<file path="src/rtl/turbo_pkg.sv">
// Shared definitions for the turbo encoder frame path: default frame geometry
// and the frame sequencer state encoding.
package turbo_pkg;

  localparam int unsigned K_LEN_DEF    = 16;
  localparam int unsigned TAIL_LEN_DEF = 3;
  localparam int unsigned AW_DEF       = 4;

  typedef enum logic [2:0] {
    S_IDLE  = 3'd0,
    S_LOAD  = 3'd1,
    S_ENC   = 3'd2,
    S_TAIL  = 3'd3,
    S_DRAIN = 3'd4,
    S_DONE  = 3'd5
  } tfc_state_t;

endpackage

</file>
<file path="src/rtl/turbo_frame_ctrl_if.sv">
// Handshake/bus bundle between the frame sequencer and its neighbours.
// PUNCT_BYPASS_EN adds the rate_third select line.
interface turbo_frame_ctrl_if #(
  parameter int unsigned AW = 4
) ();

  logic          frame_req;
  logic          frame_ack;
  logic          abort;
  logic          din_valid;
  logic          din_ready;
  logic          ram_we;
  logic [AW-1:0] ram_waddr;
  logic          ram_re;
  logic [AW-1:0] ram_raddr;
  logic          enc_clr;
  logic          enc_en;
  logic          tail_en;
  logic          punct_start;
  logic          punct_over;
  logic          frame_done;
  logic          busy;
`ifdef PUNCT_BYPASS_EN
  logic          rate_third;
`endif

  // Sequencer side
  modport slave (
`ifdef PUNCT_BYPASS_EN
    input  rate_third,
`endif
    input  frame_req, abort, din_valid, punct_over,
    output frame_ack, din_ready, ram_we, ram_waddr, ram_re, ram_raddr,
           enc_clr, enc_en, tail_en, punct_start, frame_done, busy
  );

  // Frame source / datapath side
  modport master (
`ifdef PUNCT_BYPASS_EN
    output rate_third,
`endif
    output frame_req, abort, din_valid, punct_over,
    input  frame_ack, din_ready, ram_we, ram_waddr, ram_re, ram_raddr,
           enc_clr, enc_en, tail_en, punct_start, frame_done, busy
  );

endinterface

</file>
<file path="src/rtl/turbo_seq_cnt.sv">
// Loadable up-counter with clear, enable and terminal-count flag; saturates at TERM.
module turbo_seq_cnt #(
  parameter int unsigned W    = 4,
  parameter int unsigned TERM = 15
) (
  input  logic         clk,
  input  logic         rst_n,
  input  logic         clr,
  input  logic         load,
  input  logic [W-1:0] load_val,
  input  logic         en,
  output logic [W-1:0] cnt,
  output logic         tc
);

  assign tc = (cnt == W'(TERM));

  always_ff @(posedge clk or negedge rst_n) begin
    if (!rst_n) begin
      cnt <= '0;
    end else if (clr) begin
      cnt <= '0;
    end else if (load) begin
      cnt <= load_val;
    end else if (en && !tc) begin
      cnt <= cnt + 1'b1;
    end
  end

endmodule

</file>
<file path="src/rtl/turbo_frame_ctrl.sv">
// Turbo encoder frame sequencer: load K_LEN bits, encode, terminate, wait for puncturing.
// Optional PUNCT_BYPASS_EN: rate_third (sampled at frame_ack) skips the puncture unit.
module turbo_frame_ctrl
  import turbo_pkg::*;
#(
  parameter int unsigned K_LEN    = K_LEN_DEF,
  parameter int unsigned TAIL_LEN = TAIL_LEN_DEF,
  parameter int unsigned AW       = AW_DEF
) (
  input logic              clk,
  input logic              rst_n,
  turbo_frame_ctrl_if.slave bus
);

  localparam logic [1:0] TAIL_LAST = 2'(TAIL_LEN - 1);

  tfc_state_t    state_q, state_d;
  logic          re_d_q;
  logic [1:0]    tail_cnt_q;
  logic          bypass_q;
  logic [AW-1:0] cnt;
  logic          cnt_tc, cnt_clr, cnt_en;

  logic ack, rdy, we, re, eclr, ten, pstart, done;

  turbo_seq_cnt #(
    .W    (AW),
    .TERM (K_LEN - 1)
  ) u_cnt (
    .clk      (clk),
    .rst_n    (rst_n),
    .clr      (cnt_clr),
    .load     (1'b0),
    .load_val ('0),
    .en       (cnt_en),
    .cnt      (cnt),
    .tc       (cnt_tc)
  );

  always_comb begin
    state_d = state_q;
    ack     = 1'b0;
    rdy     = 1'b0;
    we      = 1'b0;
    re      = 1'b0;
    eclr    = 1'b0;
    ten     = 1'b0;
    pstart  = 1'b0;
    done    = 1'b0;
    cnt_clr = 1'b0;
    cnt_en  = 1'b0;
    unique case (state_q)
      S_IDLE: begin
        if (bus.frame_req) begin
          state_d = S_LOAD;
          ack     = 1'b1;
        end
      end
      S_LOAD: begin
        rdy = 1'b1;
        if (bus.din_valid) begin
          we     = 1'b1;
          cnt_en = 1'b1;
          if (cnt_tc) begin
            state_d = S_ENC;
            cnt_clr = 1'b1;
            eclr    = 1'b1;
          end
        end
      end
      S_ENC: begin
        re     = 1'b1;
        cnt_en = 1'b1;
        pstart = re_d_q;
        if (cnt_tc) begin
          state_d = S_TAIL;
          cnt_clr = 1'b1;
        end
      end
      S_TAIL: begin
        // First TAIL cycle still carries the last data bit (re_d_q high)
        pstart = 1'b1;
        ten    = !re_d_q;
        if (ten && tail_cnt_q == TAIL_LAST) state_d = S_DRAIN;
      end
      S_DRAIN: begin
        pstart = 1'b1;
        if (bypass_q || bus.punct_over) state_d = S_DONE;
      end
      S_DONE: begin
        done    = 1'b1;
        state_d = S_IDLE;
      end
      default: state_d = S_IDLE;
    endcase
    if (bypass_q) pstart = 1'b0;
    if (bus.abort) begin
      state_d = S_IDLE;
      cnt_clr = 1'b1;
      cnt_en  = 1'b0;
      ack     = 1'b0;
      we      = 1'b0;
      eclr    = 1'b0;
      done    = 1'b0;
    end
  end

  always_ff @(posedge clk or negedge rst_n) begin
    if (!rst_n) begin
      state_q    <= S_IDLE;
      re_d_q     <= 1'b0;
      tail_cnt_q <= '0;
    end else begin
      state_q <= state_d;
      re_d_q  <= re && !bus.abort;
      if (state_q != S_TAIL || bus.abort) begin
        tail_cnt_q <= '0;
      end else if (ten) begin
        tail_cnt_q <= tail_cnt_q + 2'd1;
      end
    end
  end

`ifdef PUNCT_BYPASS_EN
  always_ff @(posedge clk or negedge rst_n) begin
    if (!rst_n) begin
      bypass_q <= 1'b0;
    end else if (ack) begin
      bypass_q <= bus.rate_third;
    end
  end
`else
  assign bypass_q = 1'b0;
`endif

  assign bus.frame_ack   = ack;
  assign bus.din_ready   = rdy;
  assign bus.ram_we      = we;
  assign bus.ram_waddr   = cnt;
  assign bus.ram_re      = re;
  assign bus.ram_raddr   = cnt;
  assign bus.enc_clr     = eclr;
  assign bus.enc_en      = re_d_q | ten;
  assign bus.tail_en     = ten;
  assign bus.punct_start = pstart;
  assign bus.frame_done  = done;
  assign bus.busy        = (state_q != S_IDLE);

endmodule

</file>
<file path="src/flat_wrapper.sv">
// flat-port wrapper written by rule: the top's interface ports become plain ports
module turbo_frame_ctrl_flat import turbo_pkg::*;
#(
  parameter int unsigned K_LEN    = K_LEN_DEF,
  parameter int unsigned TAIL_LEN = TAIL_LEN_DEF,
  parameter int unsigned AW       = AW_DEF
)
  (clk, rst_n, bus_frame_req, bus_abort, bus_din_valid, bus_punct_over, bus_frame_ack, bus_din_ready, bus_ram_we, bus_ram_waddr, bus_ram_re, bus_ram_raddr, bus_enc_clr, bus_enc_en, bus_tail_en, bus_punct_start, bus_frame_done, bus_busy);
  turbo_frame_ctrl_if #(.AW(AW)) bus_i ();
  input logic clk;
  input logic rst_n;
  input wire logic [$bits(bus_i.frame_req)-1:0] bus_frame_req;
  input wire logic [$bits(bus_i.abort)-1:0] bus_abort;
  input wire logic [$bits(bus_i.din_valid)-1:0] bus_din_valid;
  input wire logic [$bits(bus_i.punct_over)-1:0] bus_punct_over;
  output wire logic [$bits(bus_i.frame_ack)-1:0] bus_frame_ack;
  output wire logic [$bits(bus_i.din_ready)-1:0] bus_din_ready;
  output wire logic [$bits(bus_i.ram_we)-1:0] bus_ram_we;
  output wire logic [$bits(bus_i.ram_waddr)-1:0] bus_ram_waddr;
  output wire logic [$bits(bus_i.ram_re)-1:0] bus_ram_re;
  output wire logic [$bits(bus_i.ram_raddr)-1:0] bus_ram_raddr;
  output wire logic [$bits(bus_i.enc_clr)-1:0] bus_enc_clr;
  output wire logic [$bits(bus_i.enc_en)-1:0] bus_enc_en;
  output wire logic [$bits(bus_i.tail_en)-1:0] bus_tail_en;
  output wire logic [$bits(bus_i.punct_start)-1:0] bus_punct_start;
  output wire logic [$bits(bus_i.frame_done)-1:0] bus_frame_done;
  output wire logic [$bits(bus_i.busy)-1:0] bus_busy;
  assign bus_i.frame_req = bus_frame_req;
  assign bus_i.abort = bus_abort;
  assign bus_i.din_valid = bus_din_valid;
  assign bus_i.punct_over = bus_punct_over;
  assign bus_frame_ack = bus_i.frame_ack;
  assign bus_din_ready = bus_i.din_ready;
  assign bus_ram_we = bus_i.ram_we;
  assign bus_ram_waddr = bus_i.ram_waddr;
  assign bus_ram_re = bus_i.ram_re;
  assign bus_ram_raddr = bus_i.ram_raddr;
  assign bus_enc_clr = bus_i.enc_clr;
  assign bus_enc_en = bus_i.enc_en;
  assign bus_tail_en = bus_i.tail_en;
  assign bus_punct_start = bus_i.punct_start;
  assign bus_frame_done = bus_i.frame_done;
  assign bus_busy = bus_i.busy;
  turbo_frame_ctrl #(.K_LEN(K_LEN), .TAIL_LEN(TAIL_LEN), .AW(AW)) u_core (.clk(clk), .rst_n(rst_n), .bus(bus_i));
endmodule
</file>
<file path="config.mk">
export PLATFORM = ihp-sg13g2
export DESIGN_NAME = turbo_frame_ctrl_flat
export DESIGN_NICKNAME = d
export VERILOG_FILES = /design/src/rtl/turbo_pkg.sv /design/src/rtl/turbo_frame_ctrl_if.sv /design/src/rtl/turbo_seq_cnt.sv /design/src/rtl/turbo_frame_ctrl.sv /design/src/flat_wrapper.sv
export SDC_FILE = /design/constraint.sdc
export NUM_CORES = 1
export LEC_CHECK = 0
export ABC_AREA = 1
export BUFFER_PORTS_ARGS = -buffer_cell sg13g2_buf_2
export CELL_PAD_IN_SITES_DETAIL_PLACEMENT = 2
export CELL_PAD_IN_SITES_GLOBAL_PLACEMENT = 2
export CORE_AREA = 35 35 98 101
export CTS_BUF_LIST = sg13g2_buf_8
export CTS_CLUSTER_SIZE = 7
export DETAILED_ROUTE_END_ITERATION = 7
export DIE_AREA = 0 0 133 136
export PLACE_DENSITY_LB_ADDON = 0.08
export SYNTH_ARGS = -nofsm -noshare
export SYNTH_HDL_FRONTEND = slang
export SYNTH_SLANG_ARGS = --single-unit
</file>
<file path="constraint.sdc">
create_clock -name clk -period 2.25 [get_ports clk]
set_clock_uncertainty 0.15 [all_clocks]
set_input_delay 0.3375 -clock clk [delete_from_list [all_inputs] [get_ports clk]]
set_output_delay 0.3375 -clock clk [all_outputs]
set_load 0.02 [all_outputs]
</file>
==> impl_results.rst, run 1 <==
.. list-table::
   :header-rows: 1

   * - Metric
     - Value
   * - Status
     - finished clean
   * - Leakage
     - between 100 and 150 nW
   * - Dominant combinational cell family by area after synthesis
     - simple AND/OR/NAND/NOR gates
   * - Via count
     - approximately 650
   * - Hpwl dp
     - about 2700 microns
   * - Clock network power share
     - 22.7%
   * - Internal power contribution
     - between 400 and 500 uW
   * - Number of failing setup endpoints in the final timing report
     - 0
   * - Mux contribution to synthesized area
     - 0%
   * - Count of endpoints failing hold in the final timing report
     - 0
   * - Sum of negative setup slack
     - 0 ps
   * - Wirelength per Cell
     - between 20 and 30 microns
   * - Count of yosys warnings during synthesis
     - 1
   * - Post-Synthesis Mean Instance Area
     - approximately 13 sq um
   * - Library cell used as clock root buffer
     - buf_8
   * - Row cnt
     - 16
   * - NetSw
     - approximately 180 uW
   * - Worst skew pair latency
     - 120 ps
   * - Largest fanout of any net on the critical path
     - 5
   * - Count of mapped cells out of synthesis
     - between 90 and 100
   * - Full die area
     - between 15000 and 20000 sq um
   * - Post-Synthesis Cell Area
     - approximately 1200 sq um
   * - Routability Congestion
     - around 0.49
   * - Max-slew headroom
     - about nine tenths
   * - Post-layout net count
     - 125
   * - Fill cell total of the finished layout
     - between 200 and 300
   * - Area contributors post-synth
     - dfrbpq_1, nand2_1, nor2_1
   * - Critical path destination
     - bus_enc_clr
   * - Depth of the worst register-to-register path
     - 8
   * - Number of buffers inserted to repair setup after CTS
     - 0
   * - Pin count of the biggest net entering global routing
     - 9
   * - Number of gates resized after cts
     - 0
   * - Kind of end point of the critical path
     - output pin
   * - Start of the worst register-to-register path
     - u_core.state_q[1]
   * - Final Instance Area
     - 1439 sq um
   * - Simple-gate area share of the yosys netlist
     - 37.60%
   * - Minimum period implied by the final worst setup slack
     - between 1500 and 2000 ps
   * - CTS tree
     - built
   * - Kind of start point of the critical path
     - flip-flop
   * - Count of different cell masters after synthesis
     - 20
   * - Area of placed instances
     - between 1000 and 1500 sq um
   * - Reg2reg setup slack
     - slightly above 1000 ps
   * - Ratio of cells with drive above 1 in the final layout
     - 29.06%
   * - Post-synthesis register bit count
     - 10
   * - DRC
     - 0
   * - Number of pins with negative max-slew slack in the final report
     - 0
   * - Vias in the first global route
     - approximately 720
   * - Area growth from synthesis to final layout
     - 20.70%
   * - First-pass GRT wire length
     - a little under 5000 microns
   * - Power per standard cell area
     - approximately 430 nW/um^2
   * - Worst Max-Slew Pin Slew
     - 291.1 ps
   * - Maximum level of the CTS H-tree
     - 1
   * - Total GRT Usage
     - between 2 and 2.5%
   * - Via-to-Cell Ratio
     - about 5.6
   * - Number of design-rule violations left by the first detailed-router iteration
     - 11
   * - XOR/XNOR share of the synthesized area
     - 2.435%
   * - Post-Synthesis Net Count
     - about 100
   * - Highest achievable clock rate
     - roughly 0.64 GHz
   * - Antenna violations before repair
     - 0
   * - Clk sinks
     - 10
   * - Placeable core region
     - 3803 sq um
   * - Drt total wl
     - 3247 microns
   * - Hold buffer count at CTS
     - 0
   * - Number of buffers inserted during clock tree synthesis
     - 3
   * - Req. time, crit path
     - 1760 ps
   * - Count of maximum capacitance violations
     - 0
   * - Unrepaired setup endpoints after global routing
     - no
   * - Grt ovf
     - 0
   * - PortBufs
     - 23
   * - Tap cell count
     - 0
   * - Effective utilization at floorplan
     - a little under a third
   * - Cell type with the largest total area after synthesis
     - dfrbpq_1
   * - Maximum buffer depth of the clock tree
     - 2
   * - Fraction of the yosys area taken by sequential cells
     - approximately 40%
   * - Gate power share
     - between 20% and 30%
   * - Hold Path Class
     - flip-flop to flip-flop
   * - Fin crit share
     - between 60% and 70%
   * - Switching share of total power
     - ~30%
   * - Synthesized-area fraction occupied by ao, oa, aoi and oai cells
     - under 10%
   * - Pins over their fanout limit
     - 0
   * - Portion of synthesized cell area occupied by the leading cell type
     - between 40 and 50%
   * - Worst r2r dst
     - u_core.state_q[1]
   * - Number of inserted diodes
     - 0
   * - Die span in x
     - 133 microns
   * - CP Launch Point
     - u_core.u_cnt.cnt[0]
   * - Vertical die dimension
     - between 100 and 150 microns
   * - Critical path type
     - flip-flop to output pin
   * - Num ports
     - 24
   * - Pre-antenna DRT Iters
     - 2
   * - WP data arrival
     - 1080 ps
   * - Detail Route Antenna Nets
     - 0
   * - Register share of total power
     - ~50%
   * - Worst VDD drop
     - between 0.002 and 0.0025 V
   * - Clock slew at reported path FFs
     - 20 ps
-- synthesized netlist by cell type --
library cell,number
a21oi_1,1
a22oi_1,2
buf_1,4
buf_2,2
dfrbpq_1,10
inv_1,12
inv_2,1
inv_4,1
nand2_1,16
nand2_2,4
nand3_1,9
nand4_1,1
nor2_1,13
nor2_2,1
nor2b_1,3
nor3_1,4
nor3_2,1
nor4_1,1
o21ai_1,7
xnor2_1,2
-- registers in the layout, indices dropped and copies added, names as in the netlist --
| name | cells |
|---|---|
| u_core.state_q | 3 |
| u_core.tail_cnt_q | 2 |
| u_core.u_cnt.cnt | 4 |
| u_core.re_d_q | 1 |
-- per-layer routing --
layer	share of wire [%]	track usage (%)	routed length [microns]	up-vias
Metal1	-	-	-	354
Metal2	57	6.212	1849	297
Metal3	43	3.948	1398	0
Metal4	0	0	0	0
Metal5	0	0	0	-
-- metrics by stage --
stage | total power [mW] | instances | util [%] | hold slack [ps] | setup slack, ps
2_1_floorplan | 0.4113 | 95 | - | 139.6 | 921.6
3_3_place_gp | 0.4788 | 114 | 35.97 | 149.8 | 811.7
3_5_place_dp | 0.4829 | 114 | 35.97 | 155.3 | 815.6
4_1_cts | 0.6256 | 117 | 37.83 | 162.6 | 657.6
5_1_grt | 0.6460 | 117 | 37.83 | 169.2 | 572.7
6_report | 0.6138 | 117 | 37.83 | 156.2 | 680.8
-- cells in the final DEF, fill, tap and decap left out, types with 3 or more instances in the layout --
cell type / netlist / routed
nand3_1: 9 / 9
nor2b_1: 3 / 3
nand2_1: 16 / 16
nor3_1: 4 / 4
buf_2: 2 / 23
buf_8: 0 / 3
inv_1: 12 / 12
nand2_2: 4 / 4
dfrbpq_1: 10 / 10
o21ai_1: 7 / 7
nor2_1: 13 / 13
-- area by class of cell --
type / instances / area (sq um) / share of cell area, %
Sequential cell: 10 / 489.9 / 34.05
Inverter: 14 / 83.46 / 5.801
Multi-Input combinational cell: 65 / 571.5 / 39.72
Clock buffer: 3 / 70.76 / 4.918
Timing Repair Buffer: 25 / 223.2 / 15.51
-- cells by family after synthesis --
| kind of cell | count (synthesis) |
|---|---|
| AND/OR/NAND/NOR | 53 |
| XOR/XNOR | 2 |
| AO/OA/AOI/OAI | 10 |
| buffers and inverters | 20 |
| flip-flops | 10 |
-- power groups by stage --
stage	logic [mW]	clock network (mW)	registers, mW
after CTS	0.180	0.142	0.304
after global routing	0.194	0.146	0.306
final	0.173	0.139	0.302
after floorplan	0.105	0	0.306
after detailed placement	0.178	0	0.305
after global placement	0.176	0	0.303
-- worst max-delay path: stages (launching register included) --
cell and delay, ps:
dfrbpq_1 220, nand2_1 160, nor3_1 240, inv_1 100
nor3_1 110, buf_2 130
-- worst min path at each step --
stage	startpoint	endpoint	slack [ps]	cells past startpoint
after floorplan	u_core.tail_cnt_q[0]	u_core.tail_cnt_q[0]	140	2
after global placement	u_core.u_cnt.cnt[1]	u_core.u_cnt.cnt[1]	150	2
after detailed placement	u_core.u_cnt.cnt[1]	u_core.u_cnt.cnt[1]	160	2
after CTS	u_core.u_cnt.cnt[1]	u_core.u_cnt.cnt[1]	160	2
after global routing	u_core.u_cnt.cnt[1]	u_core.u_cnt.cnt[1]	170	2
final	u_core.u_cnt.cnt[1]	u_core.u_cnt.cnt[1]	160	2
Note: power is estimated with default switching activity, not from simulation.
==> run 2: changes to the inputs <==
--- a/config.mk
+++ b/config.mk
@@ -9,11 +9,11 @@
 export BUFFER_PORTS_ARGS = -buffer_cell sg13g2_buf_2
 export CELL_PAD_IN_SITES_DETAIL_PLACEMENT = 2
 export CELL_PAD_IN_SITES_GLOBAL_PLACEMENT = 2
-export CORE_AREA = 35 35 98 101
+export CORE_MARGIN = 35
+export CORE_UTILIZATION = 30
 export CTS_BUF_LIST = sg13g2_buf_8
 export CTS_CLUSTER_SIZE = 7
 export DETAILED_ROUTE_END_ITERATION = 7
-export DIE_AREA = 0 0 133 136
 export PLACE_DENSITY_LB_ADDON = 0.08
 export SYNTH_ARGS = -nofsm -noshare
 export SYNTH_HDL_FRONTEND = slang
==> constraint.sdc (replaced) <==
create_clock -name clk -period 1.5 [get_ports clk]
set_clock_uncertainty 0.15 [all_clocks]
set_input_delay 0.225 -clock clk [delete_from_list [all_inputs] [get_ports clk]]
set_output_delay 0.225 -clock clk [all_outputs]
set_load 0.02 [all_outputs]
==> run 2 against run 1 <==
Net effect: hold slack hardly changed; critical endpoint unchanged; count of clock-buffer cells in the layout stayed put; first-iteration DRC count is 150% higher; design area is 0.50% higher; highest routed layer unchanged; sequential power is 50% higher; global-route usage is 0.14 points higher; die area is 2.2% lower; largest cell class unchanged; clock power is 57% higher; sequential share of layout area is 0.17 points lower; worst setup slack worse by 540 ps.
==> impl_results.rst, run 2 (synthesis results as in run 1) <==
.. list-table::
   :header-rows: 1

   * - Metric
     - Value
   * - Final core utilization
     - 40.56% (+2.7 points)
   * - Amount of wire on Metal4 after detailed routing
     - 0 microns (unchanged)
   * - Number of inserted diodes
     - 0 (unchanged)
   * - Worst Max-Slew Pin Slew
     - 278.6 ps (-12.54 ps)
   * - Effective utilization at floorplan
     - 33.44% (+2.1 points)
   * - Hold Path Class
     - input port to async pin
   * - Internal power contribution
     - 651.9 uW (+50%)
   * - Commonest non-fill, non-tap cells in the layout
     - buf_2, nand2_1, nor2_1
   * - Total GRT Usage
     - 2.616% (+0.14 points)
   * - Vias in the first global route
     - 725 (+0.14%)
   * - First-pass GRT wire length
     - 5011 microns (+3.4%)
   * - Post-layout net count
     - 125 (unchanged)
   * - Maximum level of the CTS H-tree
     - 1 (unchanged)
   * - Max-slew headroom
     - 88.89% (+0.50 points)
   * - Full die area
     - 17700 sq um (-2.2%)
   * - Flip-flop count of the largest register after layout
     - 4 (unchanged)
   * - Leakage
     - 131.4 nW (-10%)
   * - Req. time, crit path
     - 1120 ps (-640 ps)
   * - Most common library cell in the layout ignoring fill and taps
     - buf_2
   * - Grt ovf
     - 0 (unchanged)
   * - Sum of negative setup slack
     - 0 ps (unchanged)
   * - Number of pins with negative max-slew slack in the final report
     - 0 (unchanged)
   * - Ratio of cells with drive above 1 in the final layout
     - 29.91% (+0.85 points)
   * - DRC
     - 0 (unchanged)
   * - Number of failing setup endpoints in the final timing report
     - 0 (unchanged)
   * - Status
     - finished clean
   * - Register ranked first by flip-flop count
     - u_core.u_cnt.cnt
   * - Power per standard cell area
     - 644.4 nW/um^2 (+51%)
   * - Drt total wl
     - 3341 microns (+2.9%)
   * - Switching share of total power
     - 30.03% (+0.83 points)
   * - Routability Congestion
     - 0.4938 (about the same)
   * - Tap cell count
     - 0 (unchanged)
   * - Vertical die dimension
     - 133.0 microns (-2.2%)
   * - Via count
     - 671 (+3.1%)
   * - Number of buffers inserted to repair setup after CTS
     - 0 (unchanged)
   * - Clock slew at reported path FFs
     - 30 ps (about the same)
   * - Critical path type
     - flip-flop to output pin
   * - Highest achievable clock rate
     - around 0.73 GHz
   * - Number of buffers inserted during clock tree synthesis
     - 3 (unchanged)
   * - Pin count of the biggest net entering global routing
     - 9 (unchanged)
   * - Fin cells
     - 117 (unchanged)
   * - Detail Route Antenna Nets
     - 0 (unchanged)
   * - Start of the worst register-to-register path
     - u_core.state_q[0]
   * - Kind of end point of the critical path
     - output pin
   * - Num ports
     - 24 (unchanged)
   * - Unrepaired setup endpoints after global routing
     - no
   * - Register share of total power
     - 48.5% (-0.7 points)
   * - Library cell used as clock root buffer
     - buf_8
   * - Pre-antenna DRT Iters
     - 2 (unchanged)
   * - Placeable core region
     - 3565 sq um (-6.2%)
   * - Wirelength per Cell
     - 28.56 microns (+2.9%)
   * - Row cnt
     - 15 (-1)
   * - Minimum period implied by the final worst setup slack
     - 1364 ps
   * - Max Used Layer
     - Metal3
   * - Worst VDD drop
     - 0.004868 V (+120%)
   * - NetSw
     - 279.9 uW (+56%)
   * - Worst r2r dst
     - u_core.u_cnt.cnt[2]
   * - Largest regs
     - u_core.u_cnt.cnt: 4 flops, u_core.state_q: 3 flops, u_core.tail_cnt_q: 2 flops
   * - Metal2 Routed Length
     - 1807 microns (-2.3%)
   * - CTS tree
     - built
   * - Gate power share
     - 28.2% (about the same)
   * - Pins over their fanout limit
     - 0 (unchanged)
   * - Count of maximum capacitance violations
     - 0 (unchanged)
   * - Number of design-rule violations left by the first detailed-router iteration
     - 27 (+16)
   * - Antenna violations before repair
     - 0 (unchanged)
   * - Worst skew pair latency
     - 130 ps (about the same)
   * - Largest fanout of any net on the critical path
     - 7 (+2)
   * - Detailed-routed wire length on Metal3
     - 1533 microns (+9.7%)
   * - Hpwl dp
     - 2873 microns (+4.7%)
   * - Reg2reg setup slack
     - 260 ps (-760 ps)
   * - Clock network power share
     - 23.4% (+0.7 points)
   * - Die span in x
     - 133.0 microns (about the same)
   * - Fin crit share
     - ~91%
   * - PortBufs
     - 23 (unchanged)
   * - Via-to-Cell Ratio
     - 5.735 (+3.1%)
   * - Number of cells after detailed placement
     - 114 (unchanged)
   * - Clk sinks
     - 10 (unchanged)
   * - Maximum buffer depth of the clock tree
     - 2 (unchanged)
   * - Count of endpoints failing hold in the final timing report
     - 0 (unchanged)
   * - Kind of start point of the critical path
     - flip-flop
   * - Depth of the worst register-to-register path
     - 6 (-2)
   * - Area growth from synthesis to final layout
     - 21.31%
   * - WP data arrival
     - 990 ps (-90 ps)
==> run 2: area by class of cell <==
class | instances | area [sq um]
Clock buffer | 3 | 70.76
Inverter | 14 | 83.46
Sequential cell | 10 | 489.9
Timing Repair Buffer | 25 | 223.2
Multi-Input combinational cell | 65 | 578.8
Fill cell | 276 | 2119
==> run 2: how the worst max path moves through the flow <==
| stage | slack, ps | end | from | cells past startpoint |
|---|---|---|---|---|
| 2_1_floorplan | 280 | bus_enc_clr | u_core.u_cnt.cnt[0] | 4 |
| 6_report | 140 | bus_enc_clr | u_core.state_q[0] | 5 |
| 4_1_cts | 90 | bus_enc_clr | u_core.u_cnt.cnt[0] | 5 |
| 3_3_place_gp | 220 | bus_enc_clr | u_core.u_cnt.cnt[0] | 5 |
| 5_1_grt | 20 | bus_enc_clr | u_core.state_q[0] | 5 |
| 3_5_place_dp | 230 | bus_enc_clr | u_core.u_cnt.cnt[0] | 5 |
==> run 2: metal layers <==
| layer | up-vias | global-route usage [%] |
|---|---|---|
| Metal5 | - | 0 |
| Metal3 | 0 | 4.419 |
| Metal4 | 0 | 0 |
| Metal1 | 351 | - |
| Metal2 | 320 | 6.223 |
==> run 2: power by group through the flow <==
stage | sequential [mW] | combinational (mW) | clock, mW
final | 0.452 | 0.263 | 0.218
after floorplan | 0.459 | 0.158 | 0
after detailed placement | 0.454 | 0.272 | 0
after CTS | 0.452 | 0.273 | 0.219
after global placement | 0.452 | 0.266 | 0
after global routing | 0.457 | 0.298 | 0.228
==> run 2: critical path, stage by stage, from the launching register on <==
cell      delay, ps
dfrbpq_1        290
inv_4            60
nor3_2          140
nand2_2         130
nor3_1          120
buf_2           120
==> run 2: repair_timing <==
item | in CTS | in global routing
endpoints found under the setup margin | 0 | 1
resized for setup | 0 | 1
hold buffers | 0 | 0
==> run 2: through the flow <==
step                      hold WS (ps)  worst slack [ps]  total power, mW  area, sq um
after floorplan                  139.6             284.1           0.6169         1192
after global placement           153.0             221.1           0.7188         1368
after detailed placement         156.1             234.9           0.7263         1368
after CTS                        161.6             90.51           0.9437         1439
after global routing             165.4             22.90           0.9839         1446
final                            156.7             136.2           0.9319         1446
==> run 3: changes to the inputs <==
--- a/config.mk
+++ b/config.mk
@@ -5,15 +5,14 @@
 export SDC_FILE = /design/constraint.sdc
 export NUM_CORES = 1
 export LEC_CHECK = 0
-export ABC_AREA = 1
 export BUFFER_PORTS_ARGS = -buffer_cell sg13g2_buf_2
 export CELL_PAD_IN_SITES_DETAIL_PLACEMENT = 2
 export CELL_PAD_IN_SITES_GLOBAL_PLACEMENT = 2
-export CORE_MARGIN = 35
-export CORE_UTILIZATION = 30
+export CORE_AREA = 35 35 98 101
 export CTS_BUF_LIST = sg13g2_buf_8
 export CTS_CLUSTER_SIZE = 7
 export DETAILED_ROUTE_END_ITERATION = 7
+export DIE_AREA = 0 0 133 136
 export PLACE_DENSITY_LB_ADDON = 0.08
 export SYNTH_ARGS = -nofsm -noshare
 export SYNTH_HDL_FRONTEND = slang
==> run 3 against run 2 <==
Net effect: worst setup slack improved by 30 ps; die area increased by 2.2%; synthesized area shrank 2.7%; register-to-register slack gained 100 ps; non-clock buffer count rose by 5; design area is 1.5% lower; hold slack lost 28 ps; sequential share of layout area increased by 0.52 points; critical path type unchanged; fmax increased by 2.2%.
==> impl_results.rst, run 3 <==
.. list-table::
   :header-rows: 1

   * - Metric
     - Value
   * - Status
     - finished clean
   * - Count of different cell masters after synthesis
     - 21 (+5.0%)
   * - DRC
     - 0 (unchanged)
   * - Count of yosys warnings during synthesis
     - 1 (unchanged)
   * - Final Instance Area
     - 1424 sq um (-1.5%)
   * - Mux contribution to synthesized area
     - 4.695% (+4.7 points)
   * - WP data arrival
     - 960 ps (-30 ps)
   * - Leakage
     - 148.8 nW (+13%)
   * - Portion of synthesized cell area occupied by the leading cell type
     - 42.25% (+1.2 points)
   * - Placeable core region
     - 3803 sq um (+6.7%)
   * - Number of buffers inserted during clock tree synthesis
     - 3 (unchanged)
   * - Unrepaired setup endpoints after global routing
     - no
   * - Detail Route Antenna Nets
     - 0 (unchanged)
   * - Global Route Metal3 Usage
     - 4.084% (-0.33 points)
   * - Worst skew pair latency
     - 120 ps (about the same)
   * - Count of mapped cells out of synthesis
     - 82 (-14%)
   * - Highest achievable clock rate
     - 0.7497 GHz (+2.2%)
   * - Register share of total power
     - 57.4% (+8.9 points)
   * - Effective utilization at floorplan
     - 30.49% (-2.9 points)
   * - Delay of the slowest cell on the worst path
     - 230 ps (-60 ps)
   * - Full die area
     - 18090 sq um (+2.2%)
   * - Via count
     - 584 (-13%)
   * - Crit path buf inv count
     - 1 (-1)
   * - Vertical die dimension
     - 136 microns (+2.2%)
   * - Pre-antenna DRT Iters
     - 2 (unchanged)
   * - Row cnt
     - 16 (+1)
   * - Largest fanout of any net on the critical path
     - 6 (-1)
   * - Most used flip-flop cell after synthesis
     - dfrbpq_1
   * - Most common library cell in the layout ignoring fill and taps
     - buf_2
   * - Post-Synthesis Mean Instance Area
     - 14.14 sq um (+13%)
   * - Library cell used as clock root buffer
     - buf_8
   * - Die span in x
     - 133 microns (about the same)
   * - Pins over their fanout limit
     - 0 (unchanged)
   * - Drt total wl
     - 3098 microns (-7.3%)
   * - First-pass GRT wire length
     - 4658 microns (-7.0%)
   * - Routability Congestion
     - 0.4886 (-1.1%)
   * - Number of pins with negative max-slew slack in the final report
     - 0 (unchanged)
   * - Wirelength per Cell
     - 28.95 microns (+1.4%)
   * - Post-Synthesis Cell Area
     - 1159 sq um (-2.7%)
   * - NetSw
     - 110.3 uW (-61%)
   * - Post-synthesis register bit count
     - 10 (unchanged)
   * - Internal power contribution
     - 541.7 uW (-17%)
   * - Switching share of total power
     - 16.91% (-13 points)
   * - Total GRT Usage
     - 2.419% (-0.20 points)
   * - Num ports
     - 24 (unchanged)
   * - Area of placed instances
     - 1354 sq um (-1.1%)
   * - Number of inserted diodes
     - 0 (unchanged)
   * - Kind of start point of the critical path
     - flip-flop
   * - Minimum period implied by the final worst setup slack
     - 1334 ps (-29.95 ps)
   * - Fin crit share
     - 88.92% (-2.0 points)
   * - Worst Max-Slew Pin Slew
     - 234.5 ps (-44.04 ps)
   * - Hold buffer count at CTS
     - 0 (unchanged)
   * - XOR/XNOR share of the synthesized area
     - 2.504% (+0.068 points)
   * - Crit path max-delay cell type
     - dfrbpq_1
   * - Hpwl dp
     - 2662 microns (-7.3%)
   * - Final core utilization
     - 37.45% (-3.1 points)
   * - Req. time, crit path
     - 1120 ps (about the same)
   * - Synthesized-area fraction occupied by ao, oa, aoi and oai cells
     - 7.042% (-0.87 points)
   * - Maximum level of the CTS H-tree
     - 1 (unchanged)
   * - Area growth from synthesis to final layout
     - 22.85%
   * - Global routing Metal2 resource utilization
     - 5.781% (-0.44 points)
   * - Maximum buffer depth of the clock tree
     - 2 (unchanged)
   * - Tap cell count
     - 0 (unchanged)
   * - Antenna violations before repair
     - 0 (unchanged)
   * - Hold Path Class
     - input port to async pin
   * - Ordered cell list for the critical path
     - and2_1 > nand4_1 > nor4_1 > buf_2
   * - Pin count of the biggest net entering global routing
     - 9 (unchanged)
   * - Clock network power share
     - 32.8% (+9.4 points)
   * - Most common cell in the netlist
     - nor2_1
   * - Commonest non-fill, non-tap cells in the layout
     - buf_2, nor2_1, dfrbpq_1
   * - Count of endpoints failing hold in the final timing report
     - 0 (unchanged)
   * - PortBufs
     - 23 (unchanged)
   * - Post-synth top cells
     - nor2_1, dfrbpq_1, buf_1
   * - Clk sinks
     - 10 (unchanged)
   * - Gate power share
     - 9.8% (-18 points)
   * - Flip-flop count of the largest register after layout
     - 4 (unchanged)
   * - Ratio of cells with drive above 1 in the final layout
     - 25.23% (-4.7 points)
   * - Clock slew at reported path FFs
     - 20 ps (about the same)
   * - Max-slew headroom
     - 90.65% (+1.8 points)
   * - Family of cells with the greatest summed delay on the critical path
     - simple AND/OR/NAND/NOR gates
   * - Number of buffers inserted to repair setup after CTS
     - 0 (unchanged)
   * - Power per standard cell area
     - 457.9 nW/um^2 (-29%)
   * - Number of gates resized after cts
     - 0 (unchanged)
   * - Metal4 global-route usage
     - 0% (unchanged)
   * - Post-layout net count
     - 115 (-8.0%)
   * - Via-to-Cell Ratio
     - 5.458 (-4.8%)
   * - Grt ovf
     - 0 (unchanged)
   * - Vias in the first global route
     - 679 (-6.3%)
   * - Worst VDD drop
     - 0.002943 V (-40%)
   * - Highest-utilization routing layer at the global route stage
     - Metal2
   * - Cell type with the largest total area after synthesis
     - dfrbpq_1
   * - Count of maximum capacitance violations
     - 0 (unchanged)
   * - Area contributors post-synth
     - dfrbpq_1, nor2_1, mux2_1
   * - Critical path type
     - flip-flop to output pin
   * - Largest regs
     - u_core.u_cnt.cnt: 4 flops, u_core.state_q: 3 flops, u_core.tail_cnt_q: 2 flops
   * - CTS tree
     - built
   * - Sum of negative setup slack
     - 0 ps (unchanged)
   * - Simple-gate area share of the yosys netlist
     - 36.93% (-0.66 points)
   * - Fraction of the yosys area taken by sequential cells
     - 42.25% (+1.2 points)
   * - Number of failing setup endpoints in the final timing report
     - 0 (unchanged)
   * - Worst hold-check slack
     - 128.4 ps (-28.30 ps)
   * - Dominant combinational cell family by area after synthesis
     - simple AND/OR/NAND/NOR gates
   * - Kind of end point of the critical path
     - output pin
   * - Number of design-rule violations left by the first detailed-router iteration
     - 22 (-19%)
   * - Register ranked first by flip-flop count
     - u_core.u_cnt.cnt
   * - Reg2reg setup slack
     - 360 ps (+100 ps)
   * - Post-Synthesis Net Count
     - 88 (-13%)
run 3: area by class of cell:
cell class	count	area, sq um
repair buffers	30	259.5
fillers	287	2379
inverters	2	10.89
flip-flops and latches	10	489.9
clock buffers	3	70.76
multi-input cells	62	593.3
run 3: final timing paths:
path                                      start              endpoint  depth (start not counted)
setup / recovery            u_core.u_cnt.cnt[0]           bus_enc_clr                          4
hold / removal                            rst_n         u_core.re_d_q                          1
setup reg to reg              u_core.state_q[1]   u_core.u_cnt.cnt[3]                          4
hold reg to reg            u_core.tail_cnt_q[1]  u_core.tail_cnt_q[1]                          2
max in group asynchronous                 rst_n   u_core.u_cnt.cnt[1]                          2
min in group clk                      bus_abort     u_core.state_q[2]                          2
run 3: power groups by stage:
stage          sequential (mW)  combinational [mW]  clock [mW]
6_report                 0.375              0.0639       0.214
5_1_grt                  0.376              0.0724       0.229
4_1_cts                  0.375              0.0670       0.221
3_5_place_dp             0.378              0.0667           0
3_3_place_gp             0.377              0.0667           0
2_1_floorplan            0.378              0.0370           0
run 3: layer usage:
layer | wire length (microns) | vias up
Metal1 | - | 330
Metal2 | 1690 | 254
Metal3 | 1408 | 0
Metal4 | 0 | 0
Metal5 | 0 | -
run 3: logic make-up after synthesis:
| group | after synthesis |
|---|---|
| buffers and inverters | 10 |
| XOR/XNOR | 2 |
| flip-flops | 10 |
| multiplexers | 3 |
| AND/OR/NAND/NOR | 49 |
| AO/OA/AOI/OAI | 8 |
run 3: stage by stage:
step	std cells	setup WS, ps	total power [mW]
4_1_cts	107	136.9	0.6627
6_report	107	166.2	0.6522
5_1_grt	107	49.03	0.6772
3_3_place_gp	104	324.0	0.4438
3_5_place_dp	104	282.1	0.4446
2_1_floorplan	82	274.6	0.4147
run 3: worst register-to-register path, stage by stage (launching register included):
cell and delay [ps]:
dfrbpq_1 230, nand3b_1 200, a21oi_2 160, nand3_1 130, mux2_1 150
